Note: the PDK is modified. The flow below ran on IHP SG13G2 with a modified .lib file, in which the cells' delays, pin capacitances and power were randomly rescaled. The results are therefore not those of the original IHP SG13G2. The other PDK files (.lef, .gds, wire RC) are unchanged.

[src/rtl/mac_pkg.sv]
// Shared types and constants for the MAC sequencer: FSM encoding, default widths,
// and saturation limits for the default accumulator width.
package mac_pkg;

  typedef enum logic [1:0] {
    ST_IDLE  = 2'd0,
    ST_ISSUE = 2'd1,
    ST_DRAIN = 2'd2,
    ST_DONE  = 2'd3
  } state_t;

  localparam int DEF_ADDR_W = 5;
  localparam int DEF_DATA_W = 16;
  localparam int DEF_ACC_W  = 40;

  localparam logic [DEF_ACC_W-1:0] SAT_MAX = {1'b0, {(DEF_ACC_W-1){1'b1}}};
  localparam logic [DEF_ACC_W-1:0] SAT_MIN = {1'b1, {(DEF_ACC_W-1){1'b0}}};

endpackage

[src/rtl/mac_datapath.sv]
// Product register and accumulator with overflow detection.
// MAC_SEQ_SATURATE_EN: clamp to signed max/min on overflow; otherwise wrap.
module mac_datapath
  import mac_pkg::*;
#(
  parameter int DATA_W = DEF_DATA_W,
  parameter int ACC_W  = DEF_ACC_W
) (
  input  logic              clk,
  input  logic              rst,
  input  logic              clr,
  input  logic              in_valid,
  input  logic [DATA_W-1:0] data_a,
  input  logic [DATA_W-1:0] data_b,
  output logic [ACC_W-1:0]  acc,
  output logic              ovf
);

`ifdef MAC_SEQ_SATURATE_EN
  localparam logic [ACC_W-1:0] ACC_MAX = {1'b0, {(ACC_W-1){1'b1}}};
  localparam logic [ACC_W-1:0] ACC_MIN = {1'b1, {(ACC_W-1){1'b0}}};
`endif

  logic [2*DATA_W-1:0] a_ext;
  logic [2*DATA_W-1:0] b_ext;
  logic [2*DATA_W-1:0] prod;
  logic                prod_valid;
  logic [ACC_W:0]      sum;
  logic                sum_ovf;
  logic [ACC_W-1:0]    acc_next;

  // One guard bit above the accumulator: overflow shows as guard != sign.
  always_comb begin
    a_ext    = {{DATA_W{data_a[DATA_W-1]}}, data_a};
    b_ext    = {{DATA_W{data_b[DATA_W-1]}}, data_b};
    sum      = {acc[ACC_W-1], acc}
             + {{(ACC_W+1-2*DATA_W){prod[2*DATA_W-1]}}, prod};
    sum_ovf  = sum[ACC_W] ^ sum[ACC_W-1];
    acc_next = sum[ACC_W-1:0];
`ifdef MAC_SEQ_SATURATE_EN
    if (sum_ovf) begin
      acc_next = sum[ACC_W] ? ACC_MIN : ACC_MAX;
    end
`endif
  end

  always_ff @(posedge clk) begin
    if (rst) begin
      prod       <= '0;
      prod_valid <= 1'b0;
      acc        <= '0;
      ovf        <= 1'b0;
    end else begin
      prod_valid <= in_valid;
      if (in_valid) begin
        prod <= a_ext * b_ext;
      end
      if (clr) begin
        acc <= '0;
        ovf <= 1'b0;
      end else if (prod_valid) begin
        acc <= acc_next;
        if (sum_ovf) begin
          ovf <= 1'b1;
        end
      end
    end
  end

endmodule

[src/rtl/mac_sequencer.sv]
// Dot-product sequencer: walks two RAM address streams and feeds mac_datapath.
// Saturation behaviour selected by MAC_SEQ_SATURATE_EN inside mac_datapath.
module mac_sequencer
  import mac_pkg::*;
#(
  parameter int ADDR_W = DEF_ADDR_W,
  parameter int DATA_W = DEF_DATA_W,
  parameter int ACC_W  = DEF_ACC_W
) (
  input  logic              clk,
  input  logic              rst,
  input  logic              start,
  input  logic [ADDR_W-1:0] base_a,
  input  logic [ADDR_W-1:0] base_b,
  input  logic [ADDR_W:0]   len,
  output logic [ADDR_W-1:0] addr_a,
  output logic [ADDR_W-1:0] addr_b,
  output logic              we_a,
  output logic              we_b,
  input  logic [DATA_W-1:0] data_a,
  input  logic [DATA_W-1:0] data_b,
  output logic              busy,
  output logic              done,
  output logic [ACC_W-1:0]  acc_out,
  output logic              ovf
);

  state_t          state;
  logic [ADDR_W:0] remain;
  logic            drain_cnt;
  logic            rd_valid;
  logic            accept;

  assign we_a = 1'b0;
  assign we_b = 1'b0;

  // The done cycle is still part of the job, so a start there is ignored.
  assign accept = (state == ST_IDLE) && !done && start;

  always_ff @(posedge clk) begin
    if (rst) begin
      state     <= ST_IDLE;
      addr_a    <= '0;
      addr_b    <= '0;
      remain    <= '0;
      drain_cnt <= 1'b0;
      rd_valid  <= 1'b0;
      busy      <= 1'b0;
      done      <= 1'b0;
    end else begin
      rd_valid <= (state == ST_ISSUE);
      done     <= 1'b0;
      case (state)
        ST_IDLE: begin
          if (accept) begin
            busy <= 1'b1;
            if (len == '0) begin
              state <= ST_DONE;
            end else begin
              state  <= ST_ISSUE;
              addr_a <= base_a;
              addr_b <= base_b;
              remain <= len - (ADDR_W+1)'(1);
            end
          end else begin
            busy <= 1'b0;
          end
        end
        ST_ISSUE: begin
          if (remain == '0) begin
            state     <= ST_DRAIN;
            drain_cnt <= 1'b0;
          end else begin
            addr_a <= addr_a + ADDR_W'(1);
            addr_b <= addr_b + ADDR_W'(1);
            remain <= remain - (ADDR_W+1)'(1);
          end
        end
        ST_DRAIN: begin
          if (drain_cnt) begin
            state <= ST_DONE;
          end else begin
            drain_cnt <= 1'b1;
          end
        end
        ST_DONE: begin
          done  <= 1'b1;
          state <= ST_IDLE;
        end
        default: state <= ST_IDLE;
      endcase
    end
  end

  mac_datapath #(
    .DATA_W(DATA_W),
    .ACC_W (ACC_W)
  ) u_datapath (
    .clk     (clk),
    .rst     (rst),
    .clr     (accept),
    .in_valid(rd_valid),
    .data_a  (data_a),
    .data_b  (data_b),
    .acc     (acc_out),
    .ovf     (ovf)
  );

endmodule
[config.mk]
export PLATFORM = ihp-sg13g2
export DESIGN_NAME = mac_sequencer
export DESIGN_NICKNAME = d
export VERILOG_FILES = /design/src/rtl/mac_pkg.sv /design/src/rtl/mac_datapath.sv /design/src/rtl/mac_sequencer.sv
export SDC_FILE = /design/constraint.sdc
export NUM_CORES = 1
export LEC_CHECK = 0
export ABC_AREA = 1
export BUFFER_PORTS_ARGS = -buffer_cell sg13g2_buf_4
export CAP_MARGIN = 10
export CORE_AREA = 35 35 338 220
export CTS_CLUSTER_SIZE = 7
export DETAILED_ROUTE_END_ITERATION = 16
export DIE_AREA = 0 0 373 255
export LIB_FILES = /design/modified/sg13g2_stdcell_typ_1p20V_25C.lib
export PLACE_DENSITY = 0.72
export SLEW_MARGIN = 20
export SYNTH_ARGS = -nofsm -noshare
export SYNTH_HDL_FRONTEND = slang
export SYNTH_HIERARCHICAL = 1
export SYNTH_SLANG_ARGS = --single-unit
[constraint.sdc]
create_clock -name clk -period 4.8 [get_ports clk]
set_input_delay 0.96 -clock clk [delete_from_list [all_inputs] [get_ports clk]]
set_output_delay 0.96 -clock clk [all_outputs]
set_load 0.02 [all_outputs]
[ihp-sg13g2_excerpts/config.mk]
# From ihp-sg13g2/config.mk (excerpt)
# A value set with ?= is a default, which the design's own settings replace.
export DONT_USE_CELLS += \
sg13g2_lgcp_1 \
sg13g2_sighold \
sg13g2_slgcp_1 \
sg13g2_dfrbp_2
export IO_PLACER_V ?= Metal2
export IO_PLACER_H ?= Metal3
export MIN_ROUTING_LAYER    ?= Metal2
export MAX_ROUTING_LAYER    ?= Metal5
[ihp-sg13g2_excerpts/tech.lef]
# From ihp-sg13g2/lef/sg13g2_tech.lef (excerpt)
LAYER Metal2
  TYPE ROUTING ;
  DIRECTION VERTICAL ;
  PITCH 0.48 ;
  WIDTH 0.20 ;
END Metal2
LAYER Metal3
  TYPE ROUTING ;
  DIRECTION HORIZONTAL ;
  PITCH 0.42 ;
  WIDTH 0.20 ;
END Metal3
LAYER Metal4
  TYPE ROUTING ;
  DIRECTION VERTICAL ;
  PITCH 0.48 ;
  WIDTH 0.20 ;
END Metal4
LAYER Metal5
  TYPE ROUTING ;
  DIRECTION HORIZONTAL ;
  PITCH 0.42 ;
  WIDTH 0.20 ;
END Metal5
# From ihp-sg13g2/lef/sg13g2_stdcell.lef (excerpt)
SITE CoreSite
  CLASS CORE ;
  SIZE 0.48 BY 3.78 ;
END CoreSite
[ihp-sg13g2_excerpts/setRC.tcl]
# From ihp-sg13g2/setRC.tcl (excerpt)
# Resistance in kohm and capacitance in pF, per um of wire. Final timing uses extracted values instead.
set_layer_rc -layer Metal2 -resistance 2.53519E-03 -capacitance 1.69121E-04
set_layer_rc -layer Metal3 -resistance 1.54329E-03 -capacitance 1.82832E-04
set_layer_rc -layer Metal4 -resistance 6.31424E-04 -capacitance 1.66454E-04
set_layer_rc -layer Metal5 -resistance 6.84051E-04 -capacitance 8.57431E-05
set_wire_rc -signal -resistance 2.07259E-03 -capacitance 1.73072E-04
set_wire_rc -clock -resistance 2.48603E-03 -capacitance 1.44812E-04
[ihp-sg13g2_excerpts/modified/cells.lib]
/* Modified .lib (not the original IHP SG13G2 values) */
/* Excerpt of the modified library that the flow read. It holds, for a selection of cell families,
   the type with the most instances after synthesis (run 1). It also covers part of the worst setup
   path after synthesis (run 1). Delay tables are given for some arcs of that path, cut to the rows
   and columns near its slews and loads. Where several tables fit an arc's edges, the slowest sets
   its delay; tables that set no delay on this path are left out. The other tables are samples, cut
   to their first index points. Other cells, attributes and tables are omitted. */
/* /design/modified/sg13g2_stdcell_typ_1p20V_25C.lib (modified) */
library (sg13g2_stdcell_typ_1p20V_25C) {
  delay_model : table_lookup;
  capacitive_load_unit (1,pf);
  leakage_power_unit : "1pW";
  time_unit : "1ns";
  voltage_unit : "1V";
  nom_voltage : 1.2;
  power_lut_template (POWER_7x7ds1) {
    variable_1 : input_transition_time;
    variable_2 : total_output_net_capacitance;
  }
  lu_table_template (TIMING_DELAY_7x7ds1) {
    variable_1 : input_net_transition;
    variable_2 : total_output_net_capacitance;
  }
  power_lut_template (passive_POWER_7x1ds1) {
    variable_1 : input_transition_time;
  }
  cell (sg13g2_a21oi_1) {
    area : 9.072;
    cell_leakage_power : 193.466;
    pin (Y) {
      direction : "output";
      function : "!((A1*A2)+B1)";
      max_capacitance : 0.3;
    }
    pin (A1) {
      direction : "input";
      capacitance : 0.00340573;
      rise_capacitance : 0.00337409;
      fall_capacitance : 0.00343737;
    }
    pin (A2) {
      direction : "input";
      capacitance : 0.00344592;
      rise_capacitance : 0.00349828;
      fall_capacitance : 0.00339357;
    }
    pin (B1) {
      direction : "input";
      capacitance : 0.00325247;
      rise_capacitance : 0.00333214;
      fall_capacitance : 0.0031728;
    }
  }
  cell (sg13g2_a21oi_2) {
    area : 14.5152;
    pin (Y) {
      direction : "output";
      function : "!((A1*A2)+B1)";
      max_capacitance : 0.6;
      timing () {
        related_pin : "A1";
        timing_sense : negative_unate;
        timing_type : combinational;
        cell_rise (TIMING_DELAY_7x7ds1) {
          index_1 ("0.0186, 0.0966, 0.174");
          index_2 ("0.001, 0.0468");
          values ( \
            "0.0422623, 0.176735", \
            "0.0666249, 0.208784", \
            "0.0794372, 0.235641" \
          );
        }
      }
    }
    pin (A1) {
      direction : "input";
      capacitance : 0.00656874;
      rise_capacitance : 0.00650666;
      fall_capacitance : 0.00663079;
    }
    pin (A2) {
      direction : "input";
      capacitance : 0.00687072;
      rise_capacitance : 0.00697364;
      fall_capacitance : 0.0067678;
    }
    pin (B1) {
      direction : "input";
      capacitance : 0.00637332;
      rise_capacitance : 0.00653326;
      fall_capacitance : 0.00621337;
    }
  }
  cell (sg13g2_and2_1) {
    area : 9.072;
    cell_leakage_power : 163.756;
    pin (X) {
      direction : "output";
      function : "(A*B)";
      max_capacitance : 0.3;
      timing () {
        related_pin : "A";
        timing_sense : positive_unate;
        timing_type : combinational;
        cell_rise (TIMING_DELAY_7x7ds1) {
          index_1 ("0.0966, 0.174");
          index_2 ("0.001, 0.0234, 0.039");
          values ( \
            "0.1172, 0.200212, 0.252128", \
            "0.142337, 0.226332, 0.278517" \
          );
        }
      }
    }
    pin (A) {
      direction : "input";
      capacitance : 0.00211032;
      rise_capacitance : 0.00211183;
      fall_capacitance : 0.00210881;
    }
    pin (B) {
      direction : "input";
      capacitance : 0.00210498;
      rise_capacitance : 0.00214928;
      fall_capacitance : 0.00206067;
    }
  }
  cell (sg13g2_buf_1) {
    area : 7.2576;
    cell_leakage_power : 84.9441;
    pin (X) {
      direction : "output";
      function : "A";
      max_capacitance : 0.3;
    }
    pin (A) {
      direction : "input";
      capacitance : 0.00194652;
      rise_capacitance : 0.00197175;
      fall_capacitance : 0.00192128;
    }
  }
  cell (sg13g2_buf_8) {
    area : 23.5872;
    pin (X) {
      direction : "output";
      function : "A";
      max_capacitance : 2.4;
      timing () {
        related_pin : "A";
        timing_sense : positive_unate;
        timing_type : combinational;
        cell_rise (TIMING_DELAY_7x7ds1) {
          index_1 ("0.0186, 0.0966");
          index_2 ("0.001, 0.1872");
          values ( \
            "0.0614574, 0.141582", \
            "0.103046, 0.184465" \
          );
        }
      }
    }
    pin (A) {
      direction : "input";
      capacitance : 0.00736657;
      rise_capacitance : 0.00748961;
      fall_capacitance : 0.00724354;
    }
  }
  cell (sg13g2_dfrbpq_1) {
    area : 48.9888;
    cell_leakage_power : 602.409;
    pin (Q) {
      direction : "output";
      function : "IQ";
      max_capacitance : 0.3;
      timing () {
        related_pin : "CLK";
        timing_sense : non_unate;
        timing_type : rising_edge;
        cell_rise (TIMING_DELAY_7x7ds1) {
          index_1 ("0.0186, 0.0966, 0.174");
          index_2 ("0.001, 0.0234, 0.039");
          values ( \
            "0.211021, 0.299101, 0.357577", \
            "0.261742, 0.350598, 0.409231", \
            "0.296395, 0.385088, 0.443706" \
          );
        }
      }
    }
    pin (CLK) {
      direction : "input";
      capacitance : 0.00252041;
      rise_capacitance : 0.00270211;
      fall_capacitance : 0.00230842;
      internal_power () {
        rise_power (passive_POWER_7x1ds1) {
          index_1 ("0.0186, 0.0966");
          values ( \
            "0.0119305, 0.0115133" \
          );
        }
      }
    }
    pin (D) {
      direction : "input";
      capacitance : 0.00129185;
      rise_capacitance : 0.00128267;
      fall_capacitance : 0.00130105;
    }
    pin (RESET_B) {
      direction : "input";
      capacitance : 0.00462886;
      rise_capacitance : 0.0046379;
      fall_capacitance : 0.00462133;
    }
    ff (IQ,IQN) {
      clear : "RESET_B'";
      clocked_on : "CLK";
      next_state : "D";
    }
  }
  cell (sg13g2_inv_1) {
    area : 5.4432;
    cell_leakage_power : 105.845;
    pin (Y) {
      direction : "output";
      function : "!(A)";
      max_capacitance : 0.3;
      timing () {
        related_pin : "A";
        timing_sense : negative_unate;
        timing_type : combinational;
        cell_rise (TIMING_DELAY_7x7ds1) {
          index_1 ("0.0186, 0.0966, 0.174");
          index_2 ("0.001, 0.0234, 0.039");
          values ( \
            "0.0277623, 0.114611, 0.172985", \
            "0.0537751, 0.171962, 0.232662", \
            "0.0667701, 0.217391, 0.28517" \
          );
        }
      }
    }
    pin (A) {
      direction : "input";
      capacitance : 0.00335492;
      rise_capacitance : 0.00341546;
      fall_capacitance : 0.00329438;
    }
  }
  cell (sg13g2_mux2_1) {
    area : 18.144;
    cell_leakage_power : 401.533;
    pin (X) {
      direction : "output";
      function : "(!S*A0)+(S*A1)";
      max_capacitance : 0.3;
      timing () {
        related_pin : "A0";
        timing_sense : positive_unate;
        timing_type : combinational;
        cell_rise (TIMING_DELAY_7x7ds1) {
          index_1 ("0.0186, 0.0966");
          index_2 ("0.001, 0.0234");
          values ( \
            "0.0614324, 0.116346", \
            "0.0890472, 0.144219" \
          );
        }
      }
    }
    pin (A0) {
      direction : "input";
      capacitance : 0.00322544;
      rise_capacitance : 0.00327469;
      fall_capacitance : 0.00317617;
    }
    pin (A1) {
      direction : "input";
      capacitance : 0.00334615;
      rise_capacitance : 0.0033952;
      fall_capacitance : 0.00329709;
    }
    pin (S) {
      direction : "input";
      capacitance : 0.00585836;
      rise_capacitance : 0.00591204;
      fall_capacitance : 0.00580467;
    }
  }
  cell (sg13g2_nand2_1) {
    area : 7.2576;
    cell_leakage_power : 123.493;
    pin (Y) {
      direction : "output";
      function : "!(A*B)";
      max_capacitance : 0.3;
      internal_power () {
        related_pin : "B";
        rise_power (POWER_7x7ds1) {
          index_1 ("0.0186, 0.0966");
          index_2 ("0.001, 0.0234");
          values ( \
            "0.00193733, 0.00208386", \
            "0.00178582, 0.00194866" \
          );
        }
      }
    }
    pin (A) {
      direction : "input";
      capacitance : 0.00328996;
      rise_capacitance : 0.00333751;
      fall_capacitance : 0.00324241;
    }
    pin (B) {
      direction : "input";
      capacitance : 0.00339506;
      rise_capacitance : 0.00352947;
      fall_capacitance : 0.00326063;
    }
  }
  cell (sg13g2_nand2b_1) {
    area : 9.072;
    pin (Y) {
      direction : "output";
      function : "!(!A_N*B)";
      max_capacitance : 0.3;
      timing () {
        related_pin : "A_N";
        timing_sense : positive_unate;
        timing_type : combinational;
        cell_fall (TIMING_DELAY_7x7ds1) {
          index_1 ("0.0186, 0.0966, 0.174");
          index_2 ("0.001, 0.0234");
          values ( \
            "0.0776864, 0.196771", \
            "0.117624, 0.237444", \
            "0.142402, 0.26259" \
          );
        }
      }
    }
    pin (A_N) {
      direction : "input";
      capacitance : 0.00255609;
      rise_capacitance : 0.00259019;
      fall_capacitance : 0.00252198;
    }
    pin (B) {
      direction : "input";
      capacitance : 0.00344892;
      rise_capacitance : 0.00358383;
      fall_capacitance : 0.00331403;
    }
  }
  cell (sg13g2_nor2_1) {
    area : 7.2576;
    cell_leakage_power : 130.19;
    pin (Y) {
      direction : "output";
      function : "!(A+B)";
      max_capacitance : 0.3;
      timing () {
        related_pin : "B";
        timing_sense : negative_unate;
        timing_type : combinational;
        cell_fall (TIMING_DELAY_7x7ds1) {
          index_1 ("0.0186, 0.0966, 0.174");
          index_2 ("0.001, 0.0234");
          values ( \
            "0.030056, 0.101025", \
            "0.0591792, 0.1641", \
            "0.0747247, 0.211195" \
          );
        }
      }
    }
    pin (A) {
      direction : "input";
      capacitance : 0.00270621;
      rise_capacitance : 0.00268084;
      fall_capacitance : 0.00273157;
    }
    pin (B) {
      direction : "input";
      capacitance : 0.00259796;
      rise_capacitance : 0.00266357;
      fall_capacitance : 0.00253235;
    }
  }
  cell (sg13g2_o21ai_1) {
    area : 9.072;
    cell_leakage_power : 151.968;
    pin (Y) {
      direction : "output";
      function : "!((A1+A2)*B1)";
      max_capacitance : 0.3;
      timing () {
        related_pin : "A2";
        timing_sense : negative_unate;
        timing_type : combinational;
        cell_rise (TIMING_DELAY_7x7ds1) {
          index_1 ("0.0186, 0.0966, 0.174");
          index_2 ("0.001, 0.0234");
          values ( \
            "0.0485416, 0.179582", \
            "0.0729548, 0.209153", \
            "0.0900899, 0.23804" \
          );
        }
      }
    }
    pin (A1) {
      direction : "input";
      capacitance : 0.00306811;
      rise_capacitance : 0.0031524;
      fall_capacitance : 0.00298382;
    }
    pin (A2) {
      direction : "input";
      capacitance : 0.00303995;
      rise_capacitance : 0.00321006;
      fall_capacitance : 0.00286983;
    }
    pin (B1) {
      direction : "input";
      capacitance : 0.00292076;
      rise_capacitance : 0.00300265;
      fall_capacitance : 0.00283887;
    }
  }
  cell (sg13g2_or2_1) {
    area : 9.072;
    cell_leakage_power : 97.6607;
    pin (X) {
      direction : "output";
      function : "(A+B)";
      max_capacitance : 0.3;
      timing () {
        related_pin : "A";
        timing_sense : positive_unate;
        timing_type : combinational;
        cell_rise (TIMING_DELAY_7x7ds1) {
          index_1 ("0.0186, 0.0966");
          index_2 ("0.001, 0.0234");
          values ( \
            "0.0569304, 0.123564", \
            "0.0944657, 0.161628" \
          );
        }
      }
    }
    pin (A) {
      direction : "input";
      capacitance : 0.00237;
      rise_capacitance : 0.00236093;
      fall_capacitance : 0.00237906;
    }
    pin (B) {
      direction : "input";
      capacitance : 0.00220524;
      rise_capacitance : 0.002255;
      fall_capacitance : 0.00215546;
    }
  }
  cell (sg13g2_tiehi) {
    area : 7.2576;
    cell_leakage_power : 79.5506;
    pin (L_HI) {
      direction : "output";
      function : "1";
    }
  }
  cell (sg13g2_xnor2_1) {
    area : 14.5152;
    cell_leakage_power : 194.767;
    pin (Y) {
      direction : "output";
      function : "!(A^B)";
      max_capacitance : 0.3;
      timing () {
        related_pin : "B";
        timing_sense : positive_unate;
        timing_type : combinational;
        when : "A";
        cell_fall (TIMING_DELAY_7x7ds1) {
          index_1 ("0.0186, 0.0966");
          index_2 ("0.001, 0.0234, 0.039");
          values ( \
            "0.0561131, 0.127288, 0.176913", \
            "0.0810872, 0.154144, 0.203941" \
          );
        }
      }
      internal_power () {
        related_pin : "B";
        rise_power (POWER_7x7ds1) {
          index_1 ("0.0186, 0.0966, 0.174");
          index_2 ("0.001, 0.0234");
          values ( \
            "0.0058069, 0.00578277", \
            "0.00556075, 0.00567584", \
            "0.00556483, 0.00568601" \
          );
        }
      }
    }
    pin (A) {
      direction : "input";
      capacitance : 0.00612775;
      rise_capacitance : 0.00616393;
      fall_capacitance : 0.00609157;
    }
    pin (B) {
      direction : "input";
      capacitance : 0.00554626;
      rise_capacitance : 0.00556947;
      fall_capacitance : 0.00552304;
    }
  }
}
# results with the modified .lib
# The excerpt's cells in the synthesized netlist (run 1)
# synth_cell_usage
cell	n	area_um2
nand2_1	402	2917.6
xnor2_1	394	5719.0
inv_1	253	1377.1
a21oi_1	245	2222.6
nor2_1	209	1516.8
o21ai_1	196	1778.1
dfrbpq_1	96	4702.9
buf_1	71	515.3
nand2b_1	63	571.5
and2_1	48	435.5
buf_8	25	589.7
a21oi_2	13	188.7
or2_1	7	63.5
mux2_1	2	36.3
tiehi	2	14.5
other types (21)	573	7285.1
all cells	2599	29934.2

# Worst setup path after synthesis (run 1), arc by arc
# No wires, ideal clock.
# synth_launch
path_kind	in2reg
port_arrival_ns	0.9600
# synth_path_arcs
cell	pins	edges	in_slew_ns	fanout	load_cap_pF	arc_delay_ns
buf_8	A to X	rise to rise	0.0000	8	0.0373	0.0671
buf_8	A to X	rise to rise	0.0342	10	0.0356	0.0847
nand2_1	A to Y	rise to fall	0.0349	1	0.0061	0.0709
xnor2_1	A to Y	fall to rise	0.0611	2	0.0084	0.0886
xor2_1	B to X	rise to rise	0.0802	2	0.0121	0.1279
nand2b_2	B to Y	rise to fall	0.1009	2	0.0086	0.0864
nand2b_1	A_N to Y	fall to fall	0.0650	2	0.0081	0.1391
xnor2_1	B to Y	fall to fall	0.0820	2	0.0081	0.0993
xnor2_1	B to Y	fall to rise	0.0558	2	0.0109	0.0943
xor2_1	B to X	rise to rise	0.0978	3	0.0116	0.1311
xor2_1	B to X	rise to rise	0.0979	2	0.0060	0.1058
nor2_1	B to Y	rise to fall	0.0641	2	0.0055	0.0653
[6 not listed]	-	-	-	-	-	-
a21oi_2	A1 to Y	fall to rise	0.1435	2	0.0059	0.0904
o21ai_1	A2 to Y	rise to fall	0.0580	2	0.0099	0.0754
a21oi_2	A1 to Y	fall to rise	0.0673	4	0.0117	0.0899
o21ai_1	A2 to Y	rise to fall	0.0782	2	0.0084	0.0757
o21ai_1	A2 to Y	fall to rise	0.0580	3	0.0123	0.1281
nand3_1	A to Y	rise to fall	0.1314	2	0.0099	0.1719
a21oi_2	A1 to Y	fall to rise	0.1482	2	0.0058	0.0910
o21ai_1	A2 to Y	rise to fall	0.0576	2	0.0084	0.0698
o21ai_1	A2 to Y	fall to rise	0.0578	3	0.0089	0.1077
and2_1	A to X	rise to rise	0.1051	1	0.0032	0.1282
o21ai_1	A2 to Y	rise to fall	0.0358	1	0.0066	0.0571
a21oi_2	A1 to Y	fall to rise	0.0518	1	0.0013	0.0535
# synth_path_end
t_arrival_ns	3.9744
t_required_ns	4.6357
path_slack_ns	0.6614

# results with the modified .lib
==> impl_metrics.csv, run 1 <==
group,metric,value,unit
outcome,status,"finished, violations left",
outcome,violations,"fanout limit",
logic_synthesis,synth_comb_area_leader,"XOR/XNOR gates",
detailed_routing,wl_per_cell,21.5,um
grt,grt.busiest_layer,"Metal2",
finish,fin_cells,2836,
grt,grt_max_degree,17,
grt,grt.total_usage,8.21,%
timing,fin_crit,4.55,ns
logic_synthesis,synth_mux_area_share,0.121,%
logic_synthesis,synth_area_leaders,"xnor2_1 19%, dfrbpq_1 16%, xor2_1 13%",
timing,drv_fanout,1,
setup_path,critPathMaxFanout,6,
logic_synthesis,synthFlopType,"dfrbpq_1",
setup_path,crit_path_frequent_cell,"o21ai_1",
cts,clk_latency,0.23,ns
timing,finalSetupViolations,0,
setup_path,critical_path.top_delay_family,"compound AO/OA/AOI/OAI gates",
finish,regArea,4700,um2
grt,first_global_vias,15800,
cts,clkSlewWorstSetupHoldPaths,0.03,ns
logic_synthesis,postSynthRegisterBits,96,
cts,cts_tree,"built",
placed_design,placedCellCount,2779,
logic_synthesis,synth_cells,2599,
logic_synthesis,yosysSeqAreaShare,15.7,%
grt,use_metal3,14.4,%
setup_path,critPathLaunchType,"input pin",
detailed_routing,viasPerCell,5.59,
placed_design,gp_congestion,0.480,
logic_synthesis,ys.warnings.count,4,
timing,finClkSkew,0.00879,ns
setup_path,r2r_slack,0.64,ns
timing,tightest_slew,0.543,ns
logic_synthesis,yosys.cell_count.top_type,"nand2_1",
detailed_routing,vias,15900,
detailed_routing,drc,0,
logic_synthesis,synth-xor-area-share,31.6,%
cts,cts.sink_count,96,
die,rows,48,
detailed_routing,routed_wl,61000,um
finish,n_antenna_cell,0,
setup_path,r2r_end,"u_datapath/acc[39]$_SDFFE_PP0P_",
placed_design,portBuffers,103,
setup_path,cpPeakStageDelay,0.20,ns
setup_path,slowest_stage,"nand3_1",
timing,timing.final.crit_share,94.7,%
logic_synthesis,syn_area_per_cell,11.5,um2
logic_synthesis,syn-cell-area,29900,um2
logic_synthesis,yosysTopAreaCellShare,19.1,%
finish,multi_input_area,22100,um2
cts,clock_path_buffers,2,
die,io_pins,106,
cts,clock-root-buffer,"buf_16",
logic_synthesis,synth_compound_area_share,17.3,%
logic_synthesis,synth-simple-area-share,24.3,%
timing,slew_headroom,78.4,%
detailed_routing,first_pass_iters,5,
cts,cts_buffers,17,
die,initial_utilization,54.5,%
worst_hold_path,hold_path.class,"flip-flop to flip-flop",
finish,num-fill-cells,3167,
setup_path,crit_buf_inv,4,
timing,hold_viol_final,0,
finish,syn_to_final_growth,8.49,%
die,nWellTaps,0,
grt,overflow,0,
cts,hold_buffers,0,
die,fp.dieH,255,um
setup_path,cp.arrival,4.60,ns
logic_synthesis,synth_largest_area_cell,"xnor2_1",
worst_hold_path,hold_path_end,"u_datapath/ovf$_SDFFE_PP0P_",
die,die-area,95100,um2
cts,htreeDepth,4,
timing,fmax,220,MHz
setup_path,reg2regPathDepth,31,
worst_hold_path,holdPathStages,2,
setup_path,timing.setup.critical_path_class,"input pin to flip-flop",
worst_hold_path,holdCritStartpoint,"u_datapath/ovf$_SDFFE_PP0P_",
grt,grt_first_pass_wirelength,96700,um
die,die_w,373,um
setup_path,reg2reg_from,"u_datapath/acc[1]$_SDFFE_PP0P_",
run,maxCapViolCount,0,
detailed_routing,drtIter0Drc,770,
grt,use_metal2,18.9,%
setup_path,worstPathRequired,4.85,ns
grt,antenna_found_initial,0,
setup_path,end_kind,"flip-flop",
finish,drive_gt1_share,8.89,%
logic_synthesis,synthDistinctLibCells,36,
placed_design,place_hpwl,52800,um
logic_synthesis,ys_top_cells_by_count,"402 x nand2_1, 394 x xnor2_1, 258 x xor2_1, 253 x inv_1, 245 x a21oi_1",
timing,slew_violations,0,
finish,nNetsFinal,2889,
die,fp.coreArea,55000,um2
grt,use_metal4,0,%
detailed_routing,antenna_left,0,
==> worst max path at each step <==
stage	start	endpoint	depth (start not counted)
after floorplan	data_a[2]	u_datapath/prod[30]$_SDFFE_PP0P_	30
after global placement	data_a[1]	u_datapath/prod[31]$_SDFFE_PP0P_	31
after detailed placement	data_a[1]	u_datapath/prod[31]$_SDFFE_PP0P_	30
after CTS	data_a[1]	u_datapath/prod[31]$_SDFFE_PP0P_	30
after global routing	data_a[3]	u_datapath/prod[29]$_SDFFE_PP0P_	32
final	data_a[3]	u_datapath/prod[29]$_SDFFE_PP0P_	32
==> what timing repair did <==
| item | in CTS | in global routing |
|---|---|---|
| endpoints found under the setup margin | 0 | 6 |
| setup buffers | 0 | 40 |
| resized for setup | 0 | 62 |
==> sequential cells by signal, indices dropped and copies added, names as in the netlist <==
register / cells
done: 1
addr_b: 5
state: 2
remain: 6
rd_valid: 1
u_datapath/prod_valid: 1
addr_a: 5
u_datapath/ovf: 1
u_datapath/prod: 32
drain_cnt: 1
busy: 1
u_datapath/acc: 40
==> cell usage in the layout, fill, tap and decap left out <==
| master | count |
|---|---|
| xnor2_1 | 394 |
| nand2_1 | 389 |
| xor2_1 | 258 |
| inv_1 | 248 |
| a21oi_1 | 238 |
| nor2_1 | 200 |
| o21ai_1 | 196 |
| buf_1 | 127 |
| buf_4 | 106 |
| dfrbpq_1 | 96 |
| tiehi | 96 |
| nor2b_1 | 95 |
| nand2b_1 | 63 |
| and2_1 | 48 |
| a21o_1 | 42 |
| a22oi_1 | 41 |
| nand2_2 | 34 |
| buf_2 | 29 |
| nor2_2 | 25 |
| a21oi_2 | 20 |
| nand3_1 | 19 |
| nor3_1 | 18 |
| buf_16 | 17 |
| inv_2 | 8 |
| or2_1 | 7 |
| nor2b_2 | 6 |
| nand3b_1 | 2 |
| mux2_1 | 2 |
| tielo | 2 |
| nand2b_2 | 2 |
| and3_1 | 2 |
| buf_8 | 2 |
| nor4_2 | 1 |
| inv_8 | 1 |
| a221oi_1 | 1 |
| inv_4 | 1 |
==> area by class of cell <==
cell class	count	area share, %
sequential	96	14.5
multi-input combinational	2103	68.0
timing repair buffer	264	8.53
tie	98	2.19
inverter	258	4.42
clock buffer	17	2.37
==> through the flow <==
step | setup WS (ns) | setup TNS, ns | area, um2 | hold slack (ns) | utilization [%]
after detailed placement | -0.0462 | -0.0835 | 31200 | 0.396 | 56.8
after global placement | 0.137 | 0 | 31200 | 0.385 | 56.8
final | 0.253 | 0 | 32500 | 0.396 | 59.1
after CTS | 0.183 | 0 | 32000 | 0.408 | 58.2
after global routing | -0.0368 | -0.0725 | 32500 | 0.425 | 59.1
after floorplan | 0.661 | 0 | 30600 | 0.367 | -
==> kinds of logic after synthesis <==
kind of cell    after synthesis
other cells                   3
xor+xnor                    652
flops                        96
simple gates                911
compound gates              538
mux                           2
buf+inv                     397
==> worst reg2reg max path, delay by kind of cell, from the launching register on <==
| kind | cells | stage delay [ns] |
|---|---|---|
| buf+inv | 1 | 0.08 |
| xor+xnor | 2 | 0.22 |
| flops | 1 | 0.29 |
| compound gates | 21 | 2.62 |
| simple gates | 7 | 0.76 |
==> layer usage <==
metal / wire length (um) / up-vias
Metal1: - / 8561
Metal5: 4 / -
Metal3: 28000 / 271
Metal2: 31800 / 7027
Metal4: 1230 / 2
Power of run 1 is left out: the tool's default activity adds up to more than one toggle a clock period on the data nets, which glitch-free logic cannot reach.
==> run 2: changes to the inputs <==
Settings changed: CORE_AREA 35 35 338 220 to 35 35 369 239, CTS_BUF_LIST from default to sg13g2_buf_8, DIE_AREA 0 0 373 255 to 0 0 404 274, PLACE_DENSITY 0.72 to default.
# results with the modified .lib
==> run 2 against run 1 <==
Net effect:
- the flow still finishes with violations (fanout limit)
- global-route usage is 1.5 points lower
- register-to-register slack better by 0.06 ns
- core utilization fell by 12 points
- clock skew grew 0.0030 ns
- sequential share of layout area rose by 0.34 points
- fmax is 2.0% higher
- flip-flop and latch count stayed put
- die area grew 16%
- routed wire length shrank 3.6%
==> impl_metrics.csv, run 2 (synthesis results as in run 1) <==
group,metric,value,unit
outcome,status,"finished, violations left",
outcome,violations,"fanout limit",
cts,clkSlewWorstSetupHoldPaths,0.03,ns
cts,cts_tree,"built",
grt,antenna_found_initial,0,
timing,finClkSkew,0.0118,ns
setup_path,critPathLaunchType,"input pin",
detailed_routing,antenna_left,0,
grt,grt_first_pass_wirelength,94300,um
detailed_routing,routed_wl,58900,um
detailed_routing,route.metal3.wl,27200,um
die,initial_utilization,44.8,%
grt,grt.total_usage,6.75,%
timing,slew_headroom,78.6,%
die,io_pins,106,
detailed_routing,viasPerCell,5.51,
finish,design_area,31700,um2
cts,htreeDepth,4,
placed_design,portBuffers,103,
finish,syn_to_final_growth,6.02,%
detailed_routing,wl_metal2,30900,um
finish,final_cell_mix,"397 x nand2_1, 394 x xnor2_1, 258 x xor2_1",
detailed_routing,wl_metal4,769,um
setup_path,timing.setup.critical_path_class,"input pin to flip-flop",
die,fp.coreArea,66800,um2
finish,largest_reg_flops,40,
cts,clock-root-buffer,"buf_8",
setup_path,slowest_stage,"nand3_1",
cts,cts.sink_count,96,
timing,timing.final.crit_share,92.8,%
detailed_routing,first_pass_iters,4,
detailed_routing,drtIter0Drc,517,
placed_design,pre_cts_ws,0.0154,ns
placed_design,gp_congestion,0.479,
timing,slew_violations,0,
finish,layout_commonest_cell,"nand2_1",
cts,clk_latency,0.26,ns
timing,fmax,224,MHz
placed_design,placedCellCount,2781,
finish,fin_cells,2809,
detailed_routing,wl_per_cell,21.0,um
timing,drv_fanout,1,
setup_path,critPathMaxFanout,7,
timing,tightest_slew,0.538,ns
die,fp.dieH,274,um
placed_design,place_hpwl,51800,um
finish,n_antenna_cell,0,
setup_path,end_kind,"flip-flop",
die,die_w,404,um
die,rows,53,
grt,overflow,0,
timing,hold_viol_final,0,
run,maxCapViolCount,0,
setup_path,cp.arrival,4.53,ns
detailed_routing,vias,15500,
finish,regMostFlops,"u_datapath/acc",
cts,hold_buffers,0,
grt,first_global_vias,15800,
grt,grt_max_degree,17,
cts,clock_path_buffers,2,
placed_design,place_area,31200,um2
detailed_routing,drc,0,
setup_path,cpPeakStageDelay,0.20,ns
worst_hold_path,hold_path.class,"flip-flop to flip-flop",
cts,cts_buffers,17,
timing,fin_crit,4.46,ns
finish,nNetsFinal,2862,
die,nWellTaps,0,
timing,setup_ws,0.344,ns
timing,finalSetupViolations,0,
die,die-area,111000,um2
setup_path,crit_path_frequent_cell,"o21ai_1",
setup_path,worstPathRequired,4.88,ns
finish,reg_top3,"u_datapath/acc: 40 flops, u_datapath/prod: 32 flops, remain: 6 flops",
finish,drive_gt1_share,7.48,%
-- run 2: cell count changes in the layout (fill, tap and decap cells not counted), moves of 5 or more --
| cell | previous run | this run |
|---|---|---|
| a21oi_1 | 238 | 244 |
| a21oi_2 | 20 | 14 |
| buf_1 | 127 | 112 |
| buf_16 | 17 | 0 |
| buf_2 | 29 | 21 |
| buf_8 | 2 | 17 |
| inv_1 | 248 | 253 |
| inv_2 | 8 | 3 |
| nand2_1 | 389 | 397 |
| nand2_2 | 34 | 26 |
| nor2_1 | 200 | 207 |
| nor2_2 | 25 | 18 |
-- run 2: cell type report --
| class | instances | area, um2 |
|---|---|---|
| flip-flops and latches | 96 | 4700 |
| multi-input cells | 2103 | 22000 |
| tie cells | 98 | 711 |
| repair buffers | 237 | 2510 |
| fillers | 4283 | 35100 |
| clock buffers | 17 | 401 |
| inverters | 258 | 1430 |
-- run 2: per-stage QoR --
| stage | hold slack [ns] | util, % | TNS [ns] |
|---|---|---|---|
| 2_1_floorplan | 0.367 | - | 0 |
| 4_1_cts | 0.402 | 47.3 | 0 |
| 3_3_place_gp | 0.385 | 46.7 | 0 |
| 3_5_place_dp | 0.389 | 46.7 | 0 |
| 5_1_grt | 0.426 | 47.5 | -0.00360 |
| 6_report | 0.394 | 47.5 | 0 |
-- run 2: critical path: cells and delay by family --
family	cells	cell delay, ns
xor gates and xnor gates	6	0.66
and+or+nand+nor	10	1.31
buffers and inverters	4	0.46
AOI/OAI and AO/OA	12	1.13
-- run 2: worst paths after layout --
kind                             startpoint                          endpoint  slack, ns  depth (start not counted)
max                               data_a[0]  u_datapath/prod[30]$_SDFFE_PP0P_       0.34                         32
min             u_datapath/ovf$_SDFFE_PP0P_       u_datapath/ovf$_SDFFE_PP0P_       0.39                          2
max reg2reg  u_datapath/acc[1]$_SDFFE_PP0P_   u_datapath/acc[39]$_SDFFE_PP0P_       0.70                         31
min reg2reg     u_datapath/ovf$_SDFFE_PP0P_       u_datapath/ovf$_SDFFE_PP0P_       0.39                          2
-- run 2: what timing repair did --
item / 4_1_cts / 5_1_grt
setup buffers: 0 / 11
endpoints found under the hold margin: 0 / 0
resized for setup: 0 / 18
endpoints found under the setup margin: 0 / 4
-- run 2: metal layers --
| layer | vias up | global-route usage (%) | part of all wire [%] |
|---|---|---|---|
| Metal2 | 6814 | 15.4 | 52 |
| Metal1 | 8486 | - | - |
| Metal3 | 172 | 11.9 | 46 |
| Metal5 | - | 0 | 0 |
| Metal4 | 0 | 0 | 1.3 |
Power of run 2 is left out for the same reason.
==> run 3: changes to the inputs <==
Settings changed: CORE_AREA 35 35 369 239 to 35 35 219 404, DIE_AREA 0 0 404 274 to 0 0 254 439.
# results with the modified .lib
==> run 3 against run 2 <==
Net effect:
- the flow still finishes with violations (fanout limit)
- first-iteration DRC count increased by 57%
- register-to-register slack better by 0.06 ns
- count of clock-buffer cells in the layout is the same
- core utilization grew 0.23 points
- via count is 3.3% higher
- flip-flop and latch count unchanged
- routed wire length rose by 2.9%
- sequential share of layout area is essentially flat
- worst hold slack better by 0.0086 ns
- die area is 0.73% higher
- global-route usage is 0.34 points higher
- critical path depth shrank 2
==> impl_metrics.csv, run 3 (synthesis results as in run 1) <==
group,metric,value,unit
outcome,status,"finished, violations left",
outcome,violations,"fanout limit",
grt,overflow,0,
grt,grt.total_usage,7.09,%
placed_design,gp_congestion,0.514,
grt,first_global_vias,14700,
timing,slew_headroom,78.7,%
finish,nNetsFinal,2862,
grt,antenna_found_initial,0,
detailed_routing,wl_per_cell,21.6,um
cts,clock-root-buffer,"buf_8",
setup_path,worstPathRequired,4.87,ns
setup_path,cpPeakStageDelay,0.22,ns
finish,largest_reg_flops,40,
setup_path,crit_buf_inv,4,
detailed_routing,routed_wl,60600,um
setup_path,critPathMaxFanout,8,
placed_design,placedCellCount,2781,
die,nWellTaps,0,
finish,layout_commonest_cell,"nand2_1",
timing,slew_violations,0,
placed_design,portBuffers,103,
timing,fmax,222,MHz
timing,drv_fanout,1,
timing,timing.final.crit_share,93.7,%
run,maxCapViolCount,0,
timing,tightest_slew,0.533,ns
finish,reg_top3,"u_datapath/acc: 40 flops, u_datapath/prod: 32 flops, remain: 6 flops",
die,die_w,254,um
timing,hold_viol_final,0,
cts,htreeDepth,4,
finish,final_cell_mix,"398 x nand2_1, 394 x xnor2_1, 258 x xor2_1",
die,rows,96,
die,die-area,112000,um2
grt,grt_max_degree,17,
cts,clock_path_buffers,2,
die,initial_utilization,44.9,%
setup_path,critPathLaunchType,"input pin",
timing,setup_ws,0.300,ns
setup_path,slowest_stage,"nand3_1",
detailed_routing,drc,0,
setup_path,critical_path.top_delay_family,"compound AO/OA/AOI/OAI gates",
finish,drive_gt1_share,8.01,%
detailed_routing,viasPerCell,5.69,
finish,regMostFlops,"u_datapath/acc",
finish,n_antenna_cell,0,
cts,cts.sink_count,96,
cts,hold_buffers,0,
detailed_routing,antenna_left,0,
detailed_routing,vias,16000,
cts,cts_tree,"built",
timing,finClkSkew,0.00711,ns
setup_path,cp.arrival,4.57,ns
placed_design,place_hpwl,53600,um
grt,grt_first_pass_wirelength,95800,um
cts,clk_latency,0.25,ns
die,io_pins,106,
setup_path,crit_path_frequent_cell,"o21ai_1",
setup_path,end_kind,"flip-flop",
detailed_routing,drtIter0Drc,814,
timing,whs,0.402,ns
setup_path,timing.setup.critical_path_class,"input pin to flip-flop",
placed_design,pre_cts_ws,0.0285,ns
timing,fin_crit,4.50,ns
cts,cts_buffers,17,
die,fp.coreArea,66700,um2
finish,fin_cells,2809,
cts,clkSlewWorstSetupHoldPaths,0.03,ns
detailed_routing,first_pass_iters,5,
timing,finalSetupViolations,0,
die,fp.dieH,439,um
worst_hold_path,hold_path.class,"flip-flop to flip-flop",
finish,syn_to_final_growth,6.33,%
run 3: final cells by class:
type | instances | area [um2]
flip-flops and latches | 96 | 4700
tie cells | 98 | 711
inverters | 258 | 1430
clock buffers | 17 | 401
multi-input cells | 2103 | 22000
repair buffers | 237 | 2550
fillers | 4244 | 34900
run 3: per-stage QoR:
step	setup TNS, ns	utilization [%]	instance area, um2
after floorplan	0	-	30600
after global placement	0	46.8	31200
after detailed placement	0	46.8	31200
after CTS	0	47.4	31600
after global routing	-0.0166	47.7	31800
final	0	47.7	31800
run 3: layer usage:
layer / up-vias / global-route usage (%) / wire (um)
Metal1: 8513 / - / -
Metal2: 6981 / 21.2 / 37000
Metal3: 493 / 8.23 / 19500
Metal4: 2 / 0.433 / 4060
Metal5: - / 0 / 1
run 3: what timing repair did:
action,CTS,global route
setup buffers,0,11
setup endpoints to repair,0,4
resized for setup,0,36
run 3: worst reg2reg max path: cells and delay by family (launching register included):
kind | cells | stage delay (ns)
compound gates | 21 | 2.55
buf+inv | 1 | 0.06
flops | 1 | 0.30
xor+xnor | 2 | 0.21
simple gates | 7 | 0.73
run 3: path summary, 6_finish.rpt:
| kind | startpoint | end | depth (start not counted) | slack, ns |
|---|---|---|---|---|
| min | u_datapath/prod[9]$_SDFFE_PP0P_ | u_datapath/prod[9]$_SDFFE_PP0P_ | 2 | 0.40 |
| max reg2reg | u_datapath/acc[1]$_SDFFE_PP0P_ | u_datapath/acc[39]$_SDFFE_PP0P_ | 31 | 0.76 |
| min reg2reg | u_datapath/prod[9]$_SDFFE_PP0P_ | u_datapath/prod[9]$_SDFFE_PP0P_ | 2 | 0.40 |
| max | data_a[0] | u_datapath/prod[30]$_SDFFE_PP0P_ | 30 | 0.30 |
Power of run 3 is left out for the same reason.
